===== src/rtl/mul_seq_r4_if.sv =====
// Operand/product handshake bundle for mul_seq_r4: valid/ready in, valid/ready out.
interface mul_seq_r4_if #(
    parameter int WIDTH = 8
);
    logic               in_valid;
    logic               in_ready;
    logic [WIDTH-1:0]   a;
    logic [WIDTH-1:0]   b;
    logic               out_valid;
    logic               out_ready;
    logic [2*WIDTH-1:0] product;
    logic               busy;

    modport master (
        output in_valid, a, b, out_ready,
        input  in_ready, out_valid, product, busy
    );

    modport slave (
        input  in_valid, a, b, out_ready,
        output in_ready, out_valid, product, busy
    );
endinterface


===== src/rtl/mul_seq_r4.sv =====
// Sequential unsigned WIDTH x WIDTH multiplier, one radix-4 digit of b per cycle,
// each digit multiplied against a by a row of exact 2x2 cells.
module mul_seq_r4 #(
    parameter int WIDTH = 8,
    parameter int CNT_W = $clog2(WIDTH/2) + 1
) (
    input logic         clk,
    input logic         rst_n,
    mul_seq_r4_if.slave bus
);
    if (WIDTH < 2 || (WIDTH % 2) != 0) begin : g_bad_width
        $error("mul_seq_r4: WIDTH must be even and >= 2");
    end

    typedef enum logic [1:0] {IDLE, BUSY, DONE} state_t;

    localparam int               DIGITS = WIDTH / 2;
    localparam logic [CNT_W-1:0] LAST   = CNT_W'(DIGITS - 1);

    state_t             state;
    logic [WIDTH-1:0]   a_reg;
    logic [WIDTH-1:0]   b_reg;
    logic [2*WIDTH-1:0] acc;
    logic [CNT_W-1:0]   cnt;
    logic [2*WIDTH-1:0] product;
    logic               out_valid;
    logic               busy;

    logic [1:0]         d;
    logic [WIDTH+1:0]   pp;
    logic [2*WIDTH-1:0] acc_next;

    function automatic logic [3:0] mul2(input logic [1:0] x, input logic [1:0] y);
        logic p00;
        logic p11;
        p00 = x[0] & y[0];
        p11 = x[1] & y[1];
        return {p11 & p00, p11 & ~p00, (x[1] & y[0]) ^ (x[0] & y[1]), p00};
    endfunction

    always_comb begin
        d  = 2'(b_reg >> {cnt, 1'b0});
        pp = '0;
        for (int i = 0; i < DIGITS; i++) begin
            pp = pp + ((WIDTH+2)'(mul2(a_reg[2*i +: 2], d)) << (2*i));
        end
        acc_next = acc + ((2*WIDTH)'(pp) << {cnt, 1'b0});
    end

    // DONE forwards out_ready so a new operand can be taken on the output handshake edge.
    assign bus.in_ready  = (state == IDLE) || (state == DONE && bus.out_ready);
    assign bus.out_valid = out_valid;
    assign bus.product   = product;
    assign bus.busy      = busy;

    always_ff @(posedge clk) begin
        if (!rst_n) begin
            state     <= IDLE;
            a_reg     <= '0;
            b_reg     <= '0;
            acc       <= '0;
            cnt       <= '0;
            product   <= '0;
            out_valid <= 1'b0;
            busy      <= 1'b0;
        end else begin
            case (state)
                IDLE: begin
                    if (bus.in_valid) begin
                        a_reg <= bus.a;
                        b_reg <= bus.b;
                        acc   <= '0;
                        cnt   <= '0;
                        busy  <= 1'b1;
                        state <= BUSY;
                    end
                end
                BUSY: begin
                    acc <= acc_next;
                    if (cnt == LAST) begin
                        product   <= acc_next;
                        out_valid <= 1'b1;
                        busy      <= 1'b0;
                        cnt       <= '0;
                        state     <= DONE;
                    end else begin
                        cnt <= cnt + 1'b1;
                    end
                end
                DONE: begin
                    if (bus.out_ready) begin
                        out_valid <= 1'b0;
                        if (bus.in_valid) begin
                            a_reg <= bus.a;
                            b_reg <= bus.b;
                            acc   <= '0;
                            cnt   <= '0;
                            busy  <= 1'b1;
                            state <= BUSY;
                        end else begin
                            state <= IDLE;
                        end
                    end
                end
                default: state <= IDLE;
            endcase
        end
    end
endmodule


===== src/flat_wrapper.sv =====
// flat-port wrapper written by rule: the top's interface ports become plain ports
module mul_seq_r4_flat 
#(
    parameter int WIDTH = 8,
    parameter int CNT_W = $clog2(WIDTH/2) + 1
)
  (clk, rst_n, bus_in_valid, bus_a, bus_b, bus_out_ready, bus_in_ready, bus_out_valid, bus_product, bus_busy);
  mul_seq_r4_if #(.WIDTH(WIDTH)) bus_i ();
  input logic clk;
  input logic rst_n;
  input wire logic [$bits(bus_i.in_valid)-1:0] bus_in_valid;
  input wire logic [$bits(bus_i.a)-1:0] bus_a;
  input wire logic [$bits(bus_i.b)-1:0] bus_b;
  input wire logic [$bits(bus_i.out_ready)-1:0] bus_out_ready;
  output wire logic [$bits(bus_i.in_ready)-1:0] bus_in_ready;
  output wire logic [$bits(bus_i.out_valid)-1:0] bus_out_valid;
  output wire logic [$bits(bus_i.product)-1:0] bus_product;
  output wire logic [$bits(bus_i.busy)-1:0] bus_busy;
  assign bus_i.in_valid = bus_in_valid;
  assign bus_i.a = bus_a;
  assign bus_i.b = bus_b;
  assign bus_i.out_ready = bus_out_ready;
  assign bus_in_ready = bus_i.in_ready;
  assign bus_out_valid = bus_i.out_valid;
  assign bus_product = bus_i.product;
  assign bus_busy = bus_i.busy;
  mul_seq_r4 #(.WIDTH(WIDTH), .CNT_W(CNT_W)) u_core (.clk(clk), .rst_n(rst_n), .bus(bus_i));
endmodule

===== config.mk =====
export PLATFORM = asap7
export DESIGN_NAME = mul_seq_r4_flat
export DESIGN_NICKNAME = d
export VERILOG_FILES = /design/src/rtl/mul_seq_r4_if.sv /design/src/rtl/mul_seq_r4.sv /design/src/flat_wrapper.sv
export SDC_FILE = /design/constraint.sdc
export NUM_CORES = 1
export LEC_CHECK = 0
export ABC_AREA = 1
export BUFFER_PORTS_ARGS = -buffer_cell BUFx4_ASAP7_75t_R
export CAP_MARGIN = 25
export CORE_MARGIN = 1
export CORE_UTILIZATION = 52
export CORNER = BC
export DETAILED_ROUTE_END_ITERATION = 8
export PLACE_DENSITY = 0.73
export SYNTH_ARGS = -nofsm -noshare
export SYNTH_HDL_FRONTEND = slang
export SYNTH_SLANG_ARGS = --single-unit

===== constraint.sdc =====
# times in ps, capacitances in fF
create_clock -name clk -period 646 [get_ports clk]
set_input_delay 64.6 -clock clk [delete_from_list [all_inputs] [get_ports clk]]
set_output_delay 64.6 -clock clk [all_outputs]
set_load 1 [all_outputs]

# Word-level counts from Yosys, hierarchy flattened
# Cells that the tools add are included.
[word_totals] output_inout_bits=19 ff_bits=55 inputBits=20 word_cells=90
[classes] n_eq_ne=6 mux=25 bitwise_logic=32 n_shift=2 addsub=5 n_reduce_logical=12
[op_table] cell="16-bit one-hot mux with 3 select lines" count=1
[op_table] cell="16-bit 2-to-1 mux" count=2
[op_table] cell="8-bit 2-to-1 mux" count=4
[op_table] cell="8-bit one-hot mux with 2 select lines" count=2
[op_table] cell="1-bit bitwise AND" count=24
[op_table] cell="16-bit adder" count=1
[op_table] cell="10-bit by 4-bit left shift with 16-bit output" count=1
[op_table] cell="10-bit adder" count=1
[op_table] cell="10-bit by 8-bit adder with 10-bit output" count=1
[op_table] cell="3-bit 2-to-1 mux" count=3
[op_table] cell="3-bit one-hot mux with 3 select lines" count=1
[op_table] cell="3-bit AND reduction" count=3
[op_table] cell="8-bit by 4-bit right shift with 2-bit output" count=1
[op_table] cell="4-bit by 6-bit adder with 7-bit output" count=1
[op_table] cell="1-bit 2-to-1 mux" count=6
[op_table] cell="2-bit 2-to-1 mux" count=3
[op_table] cell="2-bit one-hot mux with 3 select lines" count=1
[op_table] cell="2-bit AND reduction" count=3
[op_table] cell="2-bit inequality test, second input constant" count=2
[op_table] cell="1-bit NOT" count=4
[op_table] cell="2-bit nonzero test" count=2
[op_table] cell="1-bit bitwise XOR" count=4
[op_table] cell="3-bit by 1-bit adder with 3-bit output, second input constant" count=1
[op_table] cell="3-bit by 2-bit == test with 1-bit output, second input constant" count=1
[op_table] cell="9 further kinds" count=9

# Logic depth before layout (Yosys ltp)
# Gate-level depths: netlist of run 1.
[depth] depth_word=10 depth_mapped=29 ltp_nobuf=28

# Worst setup path before layout of run 1
# Ideal clock, no wire load.
[synth_timing] kind="register to register" start="register u_core.cnt[0]" end="register u_core.product[13] (netlist: u_core.bus.product[13])" n_path_buf=2 synth_period_minus_slack_ps=502.6 setup_slack_ps=143.4 arrival_ps=489.2 setup_time_ps=13.3 path_stages_with_launch=28 cell_sequence="DFFHQNx1 > BUFx6f > BUFx12f > NOR2x1 > OAI21x1 > AOI21x1 > NAND2x1 > XOR2x1 > INVx1 > FAx1 > XOR2x2 > NOR2x2 > AO21x1 > AO21x1 > FAx1 > NOR2x1 > AO21x1 > AOI21x1 > NOR2x1 > INVx2 > AND2x2 > OAI21x1 > NAND2x1 > OAI21x1 > AND2x2 > OAI21x1 > NAND2x1 > OAI21x1"
[synth_via] elab_chain_cells=9
[synth_lines] element="start, declared" line_no="mul_seq_r4.sv:24" rtl="logic [CNT_W-1:0] cnt;"
[synth_lines] element="start signal, assigned" line_no="mul_seq_r4.sv:87" rtl="cnt <= cnt + 1'b1;"
[synth_lines] element="8-bit by 4-bit right shift with 2-bit output" line_no="mul_seq_r4.sv:42" rtl="d = 2'(b_reg >> {cnt, 1'b0});"
[synth_lines] element="1-bit bitwise AND" line_no="mul_seq_r4.sv:36" rtl="p00 = x[0] & y[0];"
[synth_lines] element="1-bit NOT" line_no="mul_seq_r4.sv:38" rtl="return {p11 & p00, p11 & ~p00, (x[1] & y[0]) ^ (x[0] & y[1]), p00};"
[synth_lines] element="1-bit bitwise AND" line_no="mul_seq_r4.sv:38"
[synth_lines] element="4-bit by 6-bit adder with 7-bit output" line_no="mul_seq_r4.sv:45" rtl="pp = pp + ((WIDTH+2)'(mul2(a_reg[2*i +: 2], d)) << (2*i));"
[synth_lines] element="10-bit by 8-bit adder with 10-bit output" line_no="mul_seq_r4.sv:45"
[synth_lines] element="10-bit adder" line_no="mul_seq_r4.sv:45"
[synth_lines] element="10-bit by 4-bit left shift with 16-bit output" line_no="mul_seq_r4.sv:47" rtl="acc_next = acc + ((2*WIDTH)'(pp) << {cnt, 1'b0});"
[synth_lines] element="16-bit adder" line_no="mul_seq_r4.sv:47"
[synth_lines] element="end signal, assigned" line_no="mul_seq_r4.sv:81" rtl="product <= acc_next;"
[synth_lines] element="end, declared" line_no="mul_seq_r4.sv:25" rtl="logic [2*WIDTH-1:0] product;"
# Several ways; a longest one is shown, not always the timed one.
# A chain may end at the register's enable or synchronous reset.

# Worst setup path after layout of run 1
# Ends and elaborated chain as after synthesis.

==> results of run 1 <==
==> cell type report <==
| class | count | area (µm²) | area share (%) |
|---|---|---|---|
| timing repair buffer | 40 | 4.053 | 5.887 |
| inverter | 110 | 5.001 | 7.264 |
| clock buffer | 7 | 0.8602 | 1.249 |
| multi-input combinational | 383 | 40.24 | 58.45 |
| sequential | 55 | 16.04 | 23.30 |
| clock inverter | 1 | 0.3208 | 0.4659 |
| tap | 80 | 2.333 | 3.388 |
==> critical path, stage by stage, from the launching register on <==
cell      delay, ps
DFFHQNx1         76
INVx4            36
NOR2x1           14
OAI21x1          12
AOI21x1          24
NAND2x1          24
XOR2x1           25
INVx1            12
FAx1             20
XOR2x2           35
NOR2x2           15
AO21x1           19
AO21x1           18
FAx1             42
NOR2x1           14
AO21x1           24
AOI21x1          15
NOR2x1           12
INVx2            11
AND2x2           18
OAI21x1          12
NAND2x1          15
OAI21x1          16
AND2x2           21
OAI21x1          10
NAND2x1          11
OAI21x1          11
==> Yosys cell counts <==
| master | instances | area (µm²) |
|---|---|---|
| BUFx6f | 3 | 0.4374 |
| AND3x1 | 12 | 1.050 |
| NAND2x1 | 57 | 4.986 |
| INVx3 | 2 | 0.1458 |
| OAI22x1 | 3 | 0.4374 |
| AOI22x1 | 1 | 0.1458 |
| AO21x1 | 38 | 3.324 |
| AOI21x1 | 45 | 5.249 |
| MAJx2 | 2 | 0.2624 |
| AND2x4 | 1 | 0.1458 |
| FAx1 | 7 | 1.429 |
| INVx1 | 101 | 4.418 |
| XOR2x2 | 15 | 2.406 |
| OR2x2 | 3 | 0.2624 |
| AO31x2 | 1 | 0.2333 |
| OAI21x1 | 39 | 4.549 |
| BUFx2 | 15 | 1.094 |
| AO32x1 | 8 | 0.9331 |
| AND2x2 | 39 | 3.412 |
| DFFHQNx1 | 55 | 16.04 |
| INVx4 | 1 | 0.08748 |
| OA21x2 | 7 | 0.7144 |
| NOR2x2 | 3 | 0.4374 |
| NAND3x1 | 4 | 0.6415 |
| XOR2x1 | 2 | 0.3499 |
| INVx2 | 6 | 0.3499 |
| NOR3x1 | 1 | 0.1604 |
| AO21x2 | 1 | 0.1021 |
| OR3x1 | 2 | 0.1750 |
| NOR2x1 | 72 | 6.299 |
| AO22x1 | 1 | 0.1312 |
| BUFx12f | 1 | 0.2624 |
| OA211x2 | 13 | 1.516 |
| NAND2x2 | 5 | 0.7290 |
| XNOR2x2 | 1 | 0.1604 |
==> kinds of logic (layout without fill, tap and decap cells) <==
family / count (synthesis) / count (layout)
xor gates and xnor gates: 18 / 18
adders and majority gates: 9 / 9
DFF: 55 / 55
and+or+nand+nor: 199 / 199
buffers and inverters: 129 / 158
AOI/OAI and AO/OA: 157 / 157
==> power by group through the flow <==
| stage | Clock (W) | Combinational (W) | Sequential [W] |
|---|---|---|---|
| final | 0.0000802 | 0.0000785 | 0.000138 |
| after CTS | 0.0000809 | 0.0000789 | 0.000138 |
| after global placement | 0 | 0.0000781 | 0.000143 |
| after floorplan | 0 | 0.0000719 | 0.000142 |
| after global routing | 0.0000854 | 0.0000825 | 0.000139 |
| after detailed placement | 0 | 0.0000785 | 0.000143 |
==> final timing paths <==
| kind | slack [ps] | end |
|---|---|---|
| setup / recovery | 68 | u_core.bus.product[13]$_SDFFE_PN0P_ |
| hold / removal | 37 | u_core.bus.product[11]$_SDFFE_PN0P_ |
| setup reg to reg | 68 | u_core.bus.product[13]$_SDFFE_PN0P_ |
| hold reg to reg | 37 | u_core.bus.product[11]$_SDFFE_PN0P_ |
==> per-stage QoR <==
| step | cells | hold slack [ps] | instance area (µm²) | util (%) |
|---|---|---|---|---|
| after floorplan | 567 | 35.06 | 63.07 | - |
| after global routing | 676 | 38.71 | 68.85 | 58.15 |
| after global placement | 668 | 36.16 | 67.67 | 57.16 |
| final | 676 | 37.47 | 68.85 | 58.15 |
| after CTS | 676 | 37.25 | 68.85 | 58.15 |
| after detailed placement | 668 | 35.88 | 67.67 | 57.16 |
==> per-layer routing <==
layer / vias up / track usage, % / part of all wire (%)
M2: 2331 / 18.10 / 39
M7: - / 0 / 0
M6: 0 / 0 / 0
M3: 134 / 17.90 / 52
M5: 0 / 2.150 / 2.9
M1: 1825 / - / -
M4: 32 / 2.201 / 5.8
==> layout by cell type (no fill, tap or decap), types with 7 or more instances in the layout <==
master / instances
AOI21x1: 45
AND2x2: 39
OAI21x1: 39
INVx1: 101
AO32x1: 8
XOR2x2: 15
DFFHQNx1: 55
BUFx4: 43
FAx1: 7
NAND2x1: 57
AO21x1: 38
AND3x1: 12
OA21x2: 7
OA211x2: 13
NOR2x1: 72
==> metrics, run 1 <==
Cell variety after synth 35; post-layout net count 622; worst rel slew slack ~60%; Synth Net Count 594; largest net degree at the start of global routing 41; Clock Power Share 27.0%; final setup TNS 0 ps; DP HPWL 863.5 µm; Internal Dissipation 0.0002009 W; Hold Path Class flip-flop to flip-flop; routed vias 4322; IO Count 39; crit path from u_core.cnt[0]$_SDFFE_PN0P_; Iter 0 DRT Violations 58; YS warnings 1; vias in the first global route 4203; Die X around 13 µm; clk_skew 3.943 ps; cts bufs inserted 5; share of layout cells above drive strength 1 24.83%; power share of the sequential group 46.5%; largest family of logic cells by synthesized area simple AND/OR/NAND/NOR gates; CTS Hold Bufs 0; Power Dens Cells approximately 4300 mW/mm²; final setup violating endpoints 0; hold path start u_core.bus.product[11]$_SDFFE_PN0P_; status completed; Antenna diodes 0; die area 169.3 µm²; DR WL M3 around 560 µm; global-route wire length before repair 1.847 mm; Seq/Total Area, Yosys between 20% and 30%; Comb pwr share 26.5%; Total Routing Usage GR 8.341%; Max-Cap Viols 0; Post CTS Setup Buffer Count 0; core region area 118.4 µm²; Syn Std Cell Area 63.07 µm²; total power 0.0002969 W; worst skew pair latency 47 ps; Final Hold Viols 0; Adder-Cell Fraction of Synth Area roughly 2.7%; DP Worst Slack 72.40 ps; Port Buffers 38; post-CTS sizing 0; xor and xnor area share after synthesis 4.623%; DRC 0; Largest regs u_core.acc: 16 flops, u_core.bus.product: 16 flops; reg2reg path depth 26; fin crit period 577.9 ps; Worst Path Arrival 613 ps; Antenna Nets Post-Route 0; initial core utilization 53.28%; vias per cell 6.393; H-Tree Depth 2; Sw Ratio 32.32%; Post-Synthesis Cells 567; Fill cells between 600 and 700; CTS clk-pin slew, worst paths 25 ps; RSZ-0062 raised after global routing false; M4 WL 63 µm; Area growth syn-to-layout 9.154%; pins over their slew limit 0; CP Launch Type flip-flop; clock root buffer BUFx4; CP Max Fanout 17; M2 Wirelength 428 µm; #FFs+latches synth 55; Lkg Pwr 45.57 nW; setup ws final 68.11 ps; nature of the critical path endpoint flip-flop; Clock Tree Buf Depth 2; post-synthesis compound-gate area fraction 27.48%; simple-gate area share of the yosys netlist roughly 29%; Crit Path Category flip-flop to flip-flop; chip height 13.01 µm; final critical-path share of the clock period 89.46%; GRT overflow 0; CTS tree done; RD Place Congestion around 0.59; Hold Path Depth 1; TritonCTS Sinks between 50 and 60; WP data required 681 ps; DRT Pass-1 Iters 4; Max Clk Rate about 1700 MHz; DR WL/cell between 1.5 and 2 µm; FP Rows 40; P_sw roughly 0.000096 W; Peak supply drop approximately 1.9 mV; final WL roughly 1.1 mm; syn_area_per_cell around 0.11 µm²; Worst Max-Slew Pin Slew around 130 ps; worst r2r src u_core.cnt[0]$_SDFFE_PN0P_
Power figures use the tool's default switching activity.
==> inputs of run 2 (changes only) <==
Settings changed: CELL_PAD_IN_SITES_DETAIL_PLACEMENT from default to 1, CELL_PAD_IN_SITES_GLOBAL_PLACEMENT from default to 1, CORE_UTILIZATION 52 to 47, PLACE_DENSITY 0.73 to default, PLACE_DENSITY_LB_ADDON from default to 0.1.
==> run 2 against run 1 <==
Combinational power rose by 1%. Worst hold slack lost 0.14 ps. Total power up 4.6%. Largest cell class unchanged. Sequential power hardly changed. Sequential share of layout area barely moved. Global-route usage up 0.47 points. Fmax fell by 0.47%. Clock-buffer cell count decreased by 1.
==> metrics, run 2 (synthesis gave the netlist of run 1 again) <==
Worst Path Arrival 616 ps (was 613 ps); final critical-path share of the clock period 89.87% (was 89.46%); crit path from u_core.cnt[0]$_SDFFE_PN0P_ (unchanged); pins over their slew limit 0 (unchanged); routed vias 4363 (was 4322); die area 184.5 µm² (was 169.3 µm²); GRT overflow 0 (unchanged); share of layout cells above drive strength 1 24.83% (unchanged); nature of the critical path endpoint flip-flop (unchanged); IO Count 39 (unchanged); CTS tree done (unchanged); M4 WL 54 µm (was 63 µm); H-Tree Depth 2 (unchanged); CP Max Fanout 17 (unchanged); FP Rows 42 (was 40); post-CTS sizing 0 (unchanged); Max-Cap Viols 0 (unchanged); final setup violating endpoints 0 (unchanged); Crit Reg-Reg Endpoint u_core.bus.product[13]$_SDFFE_PN0P_ (unchanged); M2 Wirelength 513 µm (was 428 µm); reg2reg path depth 26 (unchanged); Lkg Pwr 45.83 nW (was 45.57 nW); final WL 1.227 mm (was 1.085 mm); Total Routing Usage GR 8.810% (was 8.341%); Crit Path Category flip-flop to flip-flop (unchanged); initial core utilization 48.13% (was 53.28%); fin area 68.98 µm² (was 68.85 µm²); uppermost layer routed M5 (unchanged); hold_ws 37.33 ps (was 37.47 ps); Die X 13.58 µm (was 13.01 µm); DP HPWL 1.003 mm (was 863.5 µm); Fill cells 999 (was 683); Antenna Nets Post-Route 0 (unchanged); Final Hold Viols 0 (unchanged); vias per cell 6.416 (was 6.393); RSZ-0062 raised after global routing false (unchanged); Iter 0 DRT Violations 56 (was 58); commonest non-fill, non-tap cell in the layout INVx1 (unchanged); worst rel slew slack 59.46% (was 60.60%); TritonCTS Sinks 55 (unchanged); non-filler instance count after layout 680 (was 676); clk_skew 4.588 ps (was 3.943 ps); Area growth syn-to-layout 9.362% (was 9.154%); global-route wire length before repair 2.078 mm (was 1.847 mm); CP Launch Type flip-flop (unchanged); status completed (unchanged); DRT Pass-1 Iters 3 (was 4); post-layout net count 622 (unchanged); DRC 0 (unchanged); Largest regs u_core.acc: 16 flops, u_core.bus.product: 16 flops (unchanged); WP data required 681 ps (about the same); Peak supply drop 2.015 mV (was 1.903 mV); Worst Max-Slew Pin Slew 129.7 ps (was 126.1 ps); reg2reg setup slack 65 ps (was 68 ps); RD Place Congestion 0.5415 (was 0.5861); Antenna diodes 0 (unchanged); Critical Path Sink u_core.bus.product[13]$_SDFFE_PN0P_ (unchanged); CP most frequent cell OAI21x1 (unchanged); worst skew pair latency 49 ps (was 47 ps); largest net degree at the start of global routing 41 (unchanged); final setup TNS 0 ps (unchanged); Port Buffers 38 (unchanged); most frequent cells in the layout INVx1 (101), NOR2x1 (72), NAND2x1 (57), DFFHQNx1 (55), AOI21x1 (45) (unchanged); Post CTS Setup Buffer Count 0 (unchanged); DR WL M3 629 µm (was 562 µm); fin crit period 580.6 ps (was 577.9 ps); CTS Hold Bufs 0 (unchanged); Area after DPL 67.78 µm² (was 67.67 µm²); Hold Path Class flip-flop to flip-flop (unchanged); worst r2r src u_core.cnt[0]$_SDFFE_PN0P_ (unchanged); slowest library cell on the worst path DFFHQNx1 (unchanged); Power Dens Cells 4500 mW/mm² (was 4312 mW/mm²); Max Clk Rate 1722 MHz (was 1730 MHz); DR WL/cell 1.804 µm (was 1.605 µm); cts bufs inserted 5 (unchanged); max incr delay on CP 77 ps (was 76 ps); clock root buffer BUFx4 (unchanged); CTS clk-pin slew, worst paths 25 ps (about the same); core region area 131.0 µm² (was 118.4 µm²); Clock Tree Buf Depth 2 (unchanged); vias in the first global route 4448 (was 4203); chip height 13.58 µm (was 13.01 µm); cell count after placement 672 (was 668)
==> run 2: how the worst min path moves through the flow <==
stage                                   startpoint  cells after the start  slack (ps)                             endpoint
2_1_floorplan  u_core.bus.product[11]$_SDFFE_PN0P_                      1          35  u_core.bus.product[11]$_SDFFE_PN0P_
4_1_cts        u_core.bus.product[11]$_SDFFE_PN0P_                      1          37  u_core.bus.product[11]$_SDFFE_PN0P_
3_3_place_gp   u_core.bus.product[11]$_SDFFE_PN0P_                      1          36  u_core.bus.product[11]$_SDFFE_PN0P_
6_report       u_core.bus.product[11]$_SDFFE_PN0P_                      1          37  u_core.bus.product[11]$_SDFFE_PN0P_
5_1_grt        u_core.bus.product[11]$_SDFFE_PN0P_                      1          38  u_core.bus.product[11]$_SDFFE_PN0P_
3_5_place_dp    u_core.bus.product[8]$_SDFFE_PN0P_                      1          36   u_core.bus.product[8]$_SDFFE_PN0P_
==> run 2: area by class of cell <==
cell class                      count  area [µm²]  area share, %
Clock inverter                      2      0.2479         0.3593
Inverter                          110       5.001          7.250
Multi-Input combinational cell    383       40.24          58.34
Timing Repair Buffer               40       4.053          5.876
Clock buffer                        6      0.9477          1.374
Sequential cell                    55       16.04          23.25
Tap cell                           84       2.449          3.551
==> run 2: critical path, delay by kind of cell, from the launching register on <==
family | cells | cell delay (ps)
XOR/XNOR | 2 | 60
AO/OA/AOI/OAI | 10 | 160
buffers and inverters | 3 | 59
adder cells (fa/ha/maj) | 2 | 62
AND/OR/NAND/NOR | 9 | 145
flip-flops | 1 | 77
==> run 2: metrics by stage <==
stage,setup slack (ps),total power [W],utilization [%]
floorplan,143.4,0.0002137,-
global placement,83.31,0.0002223,51.72
detailed placement,67.74,0.0002233,51.72
CTS,61.45,0.0003128,52.64
global route,34.08,0.0003196,52.64
finish,65.41,0.0003104,52.64
==> run 2: layer usage <==
layer  global-route usage [%]  vias up
M1                          -     1822
M2                      19.92     2383
M3                      18.66      125
M4                      2.022       33
M5                      1.929        0
M6                          0        0
M7                          0        -
==> run 2: power by group <==
group	switching, W	total (W)	internal (W)
sequential	0.00000476	0.000138	0.000134
clock	0.0000498	0.0000926	0.0000428
combinational	0.0000465	0.0000795	0.0000329
==> inputs of run 3 (changes only) <==
Settings changed: ABC_AREA 1 to default, CORE_UTILIZATION 47 to 48.
==> run 3 against run 2 <==
Routed wire length rose by 11%. Largest cell class unchanged. Sequential cell count did not move. Highest routed layer unchanged. Critical path type unchanged. Cell count fell by 10%. Via count rose by 4.8%. Register-to-register slack got worse by 48 ps. Fmax fell by 7.6%. Critical path depth rose by 1. Core utilization rose by 2.5 points.
==> metrics, run 3 <==
status completed (unchanged); Comb pwr share 24.6% (was 25.6%); Largest regs u_core.acc: 16 flops, u_core.bus.product: 16 flops (unchanged); Worst Max-Slew Pin Slew 133.3 ps (was 129.7 ps); Post-Synthesis Cells 498 (was 567); Synth area leader DFFHQNx1 (unchanged); CTS Hold Bufs 0 (unchanged); vias per cell 7.507 (was 6.416); top cells by count, synth INVx1 (66), DFFHQNx1 (55), AND2x2 (43) (was INVx1 (101), NOR2x1 (72), NAND2x1 (57)); syn_area_per_cell 0.1192 µm² (was 0.1112 µm²); Port Buffers 38 (unchanged); DRT Pass-1 Iters 4 (was 3); Cell variety after synth 40 (was 35); CTS clk-pin slew, worst paths 24 ps (was 25 ps); power share of the sequential group 44.5% (about the same); global-route wire length before repair 2.178 mm (was 2.078 mm); final setup TNS 0 ps (unchanged); clk_skew 3.428 ps (was 4.588 ps); critical path's top delay family compound AO/OA/AOI/OAI gates (unchanged); P_sw 0.00008975 W (was 0.0001011 W); worst skew pair latency 47 ps (was 49 ps); CP Max Fanout 8 (was 17); CP bufs+invs 1 (was 3); IO Count 39 (unchanged); DRC 0 (unchanged); Internal Dissipation 0.0002208 W (was 0.0002092 W); DR WL/cell 2.240 µm (was 1.804 µm); hold_ws 40.07 ps (was 37.33 ps); clock root buffer BUFx4 (unchanged); die area 172.2 µm² (was 184.5 µm²); setup ws final 17.67 ps (was 65.41 ps); fin crit period 628.3 ps (was 580.6 ps); FF/Latch Area 16.05 µm² (was 16.04 µm²); most common cell in the netlist INVx1 (unchanged); Total Routing Usage GR 9.526% (was 8.810%); RD Place Congestion 0.5995 (was 0.5415); chip height 13.12 µm (was 13.58 µm); Clock Power Share 31.0% (was 29.8%); Antenna Nets Post-Route 0 (unchanged); nature of the critical path endpoint flip-flop (unchanged); FFs w/ async S/R, synth 0% (unchanged); Max Clk Rate 1592 MHz (was 1722 MHz); largest cells by area after synthesis DFFHQNx1 (27%), AND2x2 (6.3%), OA211x2 (6.1%) (was DFFHQNx1 (25%), NOR2x1 (10%), AOI21x1 (8.3%)); Crit Path Category flip-flop to flip-flop (unchanged); WP data required 692 ps (was 681 ps); DP HPWL 1.036 mm (was 1.003 mm); Syn Std Cell Area 59.37 µm² (was 63.07 µm²); max incr delay on CP 55 ps (was 77 ps); YS warnings 1 (unchanged); Sw Ratio 28.90% (was 32.58%); ys flop type DFFHQNx1 (unchanged); routed vias 4572 (was 4363); Lkg Pwr 47.47 nW (was 45.83 nW); Synth top area share 27.01% (was 25.43%); #FFs+latches synth 55 (unchanged); Die X 13.12 µm (was 13.58 µm); Synth Net Count 525 (was 594); commonest non-fill, non-tap cell in the layout INVx1 (unchanged); TritonCTS Sinks 55 (unchanged); Iter 0 DRT Violations 110 (was 56); most frequent cells in the layout INVx1 (65), DFFHQNx1 (54), BUFx4 (43), AND2x2 (42), OA211x2 (31) (was INVx1 (101), NOR2x1 (72), NAND2x1 (57), DFFHQNx1 (55), AOI21x1 (45)); post-layout net count 555 (was 622); cts bufs inserted 5 (unchanged); area taken by multi-input logic gates 38.46 µm² (was 40.24 µm²); slowest library cell on the worst path DFFHQNx2 (was DFFHQNx1); Power Dens Cells 4714 mW/mm² (was 4500 mW/mm²); Worst Path Arrival 674 ps (was 616 ps); Antenna diodes 0 (unchanged); GRT overflow 0 (unchanged); share of layout cells above drive strength 1 42.91% (was 24.83%); pins over their slew limit 0 (unchanged); FP Rows 40 (was 42); Final Hold Viols 0 (unchanged); Clock Tree Buf Depth 2 (unchanged); Fill cells 878 (was 999); final setup violating endpoints 0 (unchanged); final WL 1.364 mm (was 1.227 mm); Max-Cap Viols 0 (unchanged); core region area 119.6 µm² (was 131.0 µm²); vias in the first global route 4355 (was 4448); H-Tree Depth 2 (unchanged); DP Worst Slack -8.756 ps (was 67.74 ps); Hold Path Class input port to flip-flop (was flip-flop to flip-flop); Peak supply drop 1.701 mV (was 2.015 mV); final critical-path share of the clock period 97.26% (was 89.87%); initial core utilization 49.66% (was 48.13%); Area growth syn-to-layout 10.98% (was 9.362%); worst rel slew slack 58.34% (was 59.46%); largest net degree at the start of global routing 47 (was 41); Seq/Total Area, Yosys 27.01% (was 25.43%); CTS tree done (unchanged); CP Launch Type flip-flop (unchanged)
## run 3: area by class of cell
class,instances,area share [%]
clock buffer,8,1.903
timing repair buffer,49,7.325
sequential,55,24.36
inverter,67,4.492
multi-input combinational,350,58.38
tap,80,3.541
## run 3: cell families (layout without fill, tap and decap cells)
kind of cell	count (synthesis)	in the layout	synth area share [%]
xor gates and xnor gates	26	26	7.073
buffers and inverters	93	124	8.423
DFF	55	55	27.01
AOI/OAI and AO/OA	146	146	28.54
and+or+nand+nor	166	166	25.44
adders and majority gates	12	12	3.512
## run 3: worst paths after layout
check | startpoint | to | slack (ps) | cells after the start
setup / recovery | u_core.cnt[1]$_SDFFE_PN0P_ | u_core.acc[15]$_SDFFE_PN0P_ | 18 | 27
hold / removal | bus_out_ready | u_core.state[1]$_SDFFE_PN0P_ | 40 | 3
setup reg to reg | u_core.cnt[1]$_SDFFE_PN0P_ | u_core.acc[15]$_SDFFE_PN0P_ | 18 | 27
hold reg to reg | u_core.bus.product[14]$_SDFFE_PN0P_ | u_core.bus.product[14]$_SDFFE_PN0P_ | 45 | 2
## run 3: power groups by stage
| stage | registers [W] | clock network [W] | logic, W |
|---|---|---|---|
| floorplan | 0.000142 | 0 | 0.0000651 |
| global placement | 0.000143 | 0 | 0.0000745 |
| detailed placement | 0.000143 | 0 | 0.0000753 |
| CTS | 0.000138 | 0.0000966 | 0.0000756 |
| global route | 0.000139 | 0.000100 | 0.0000796 |
| finish | 0.000138 | 0.0000962 | 0.0000763 |
## run 3: layer usage
layer  global-route usage, %  routed length, µm  vias to the layer above
M1                         -                  -                     1776
M2                     22.62                570                     2561
M3                     19.14                665                      200
M4                     2.463                 97                       35
M5                     1.957                 30                        0
M6                         0                  0                        0
M7                         0                  0                        -
## run 3: timing repair
action,in CTS,in global routing
gates resized for setup,1,1
pin swaps,0,4
setup buffers,0,5
endpoints found under the setup margin,2,3
## run 3: worst reg2reg max path: cells and delay by family (launching register included)
kind / cells / stage delay (ps)
AOI/OAI and AO/OA: 14 / 281
and+or+nand+nor: 9 / 203
adders and majority gates: 2 / 56
DFF: 1 / 55
buffers and inverters: 1 / 20
xor gates and xnor gates: 1 / 14
## run 3: per-stage QoR
stage / utilization (%) / power, W / area, µm² / instances
after floorplan: - / 0.0002074 / 59.50 / 498
after global placement: 53.68 / 0.0002179 / 64.18 / 596
after detailed placement: 53.68 / 0.0002187 / 64.18 / 596
after CTS: 54.74 / 0.0003104 / 65.45 / 604
after global routing: 55.11 / 0.0003184 / 65.89 / 609
final: 55.11 / 0.0003106 / 65.89 / 609
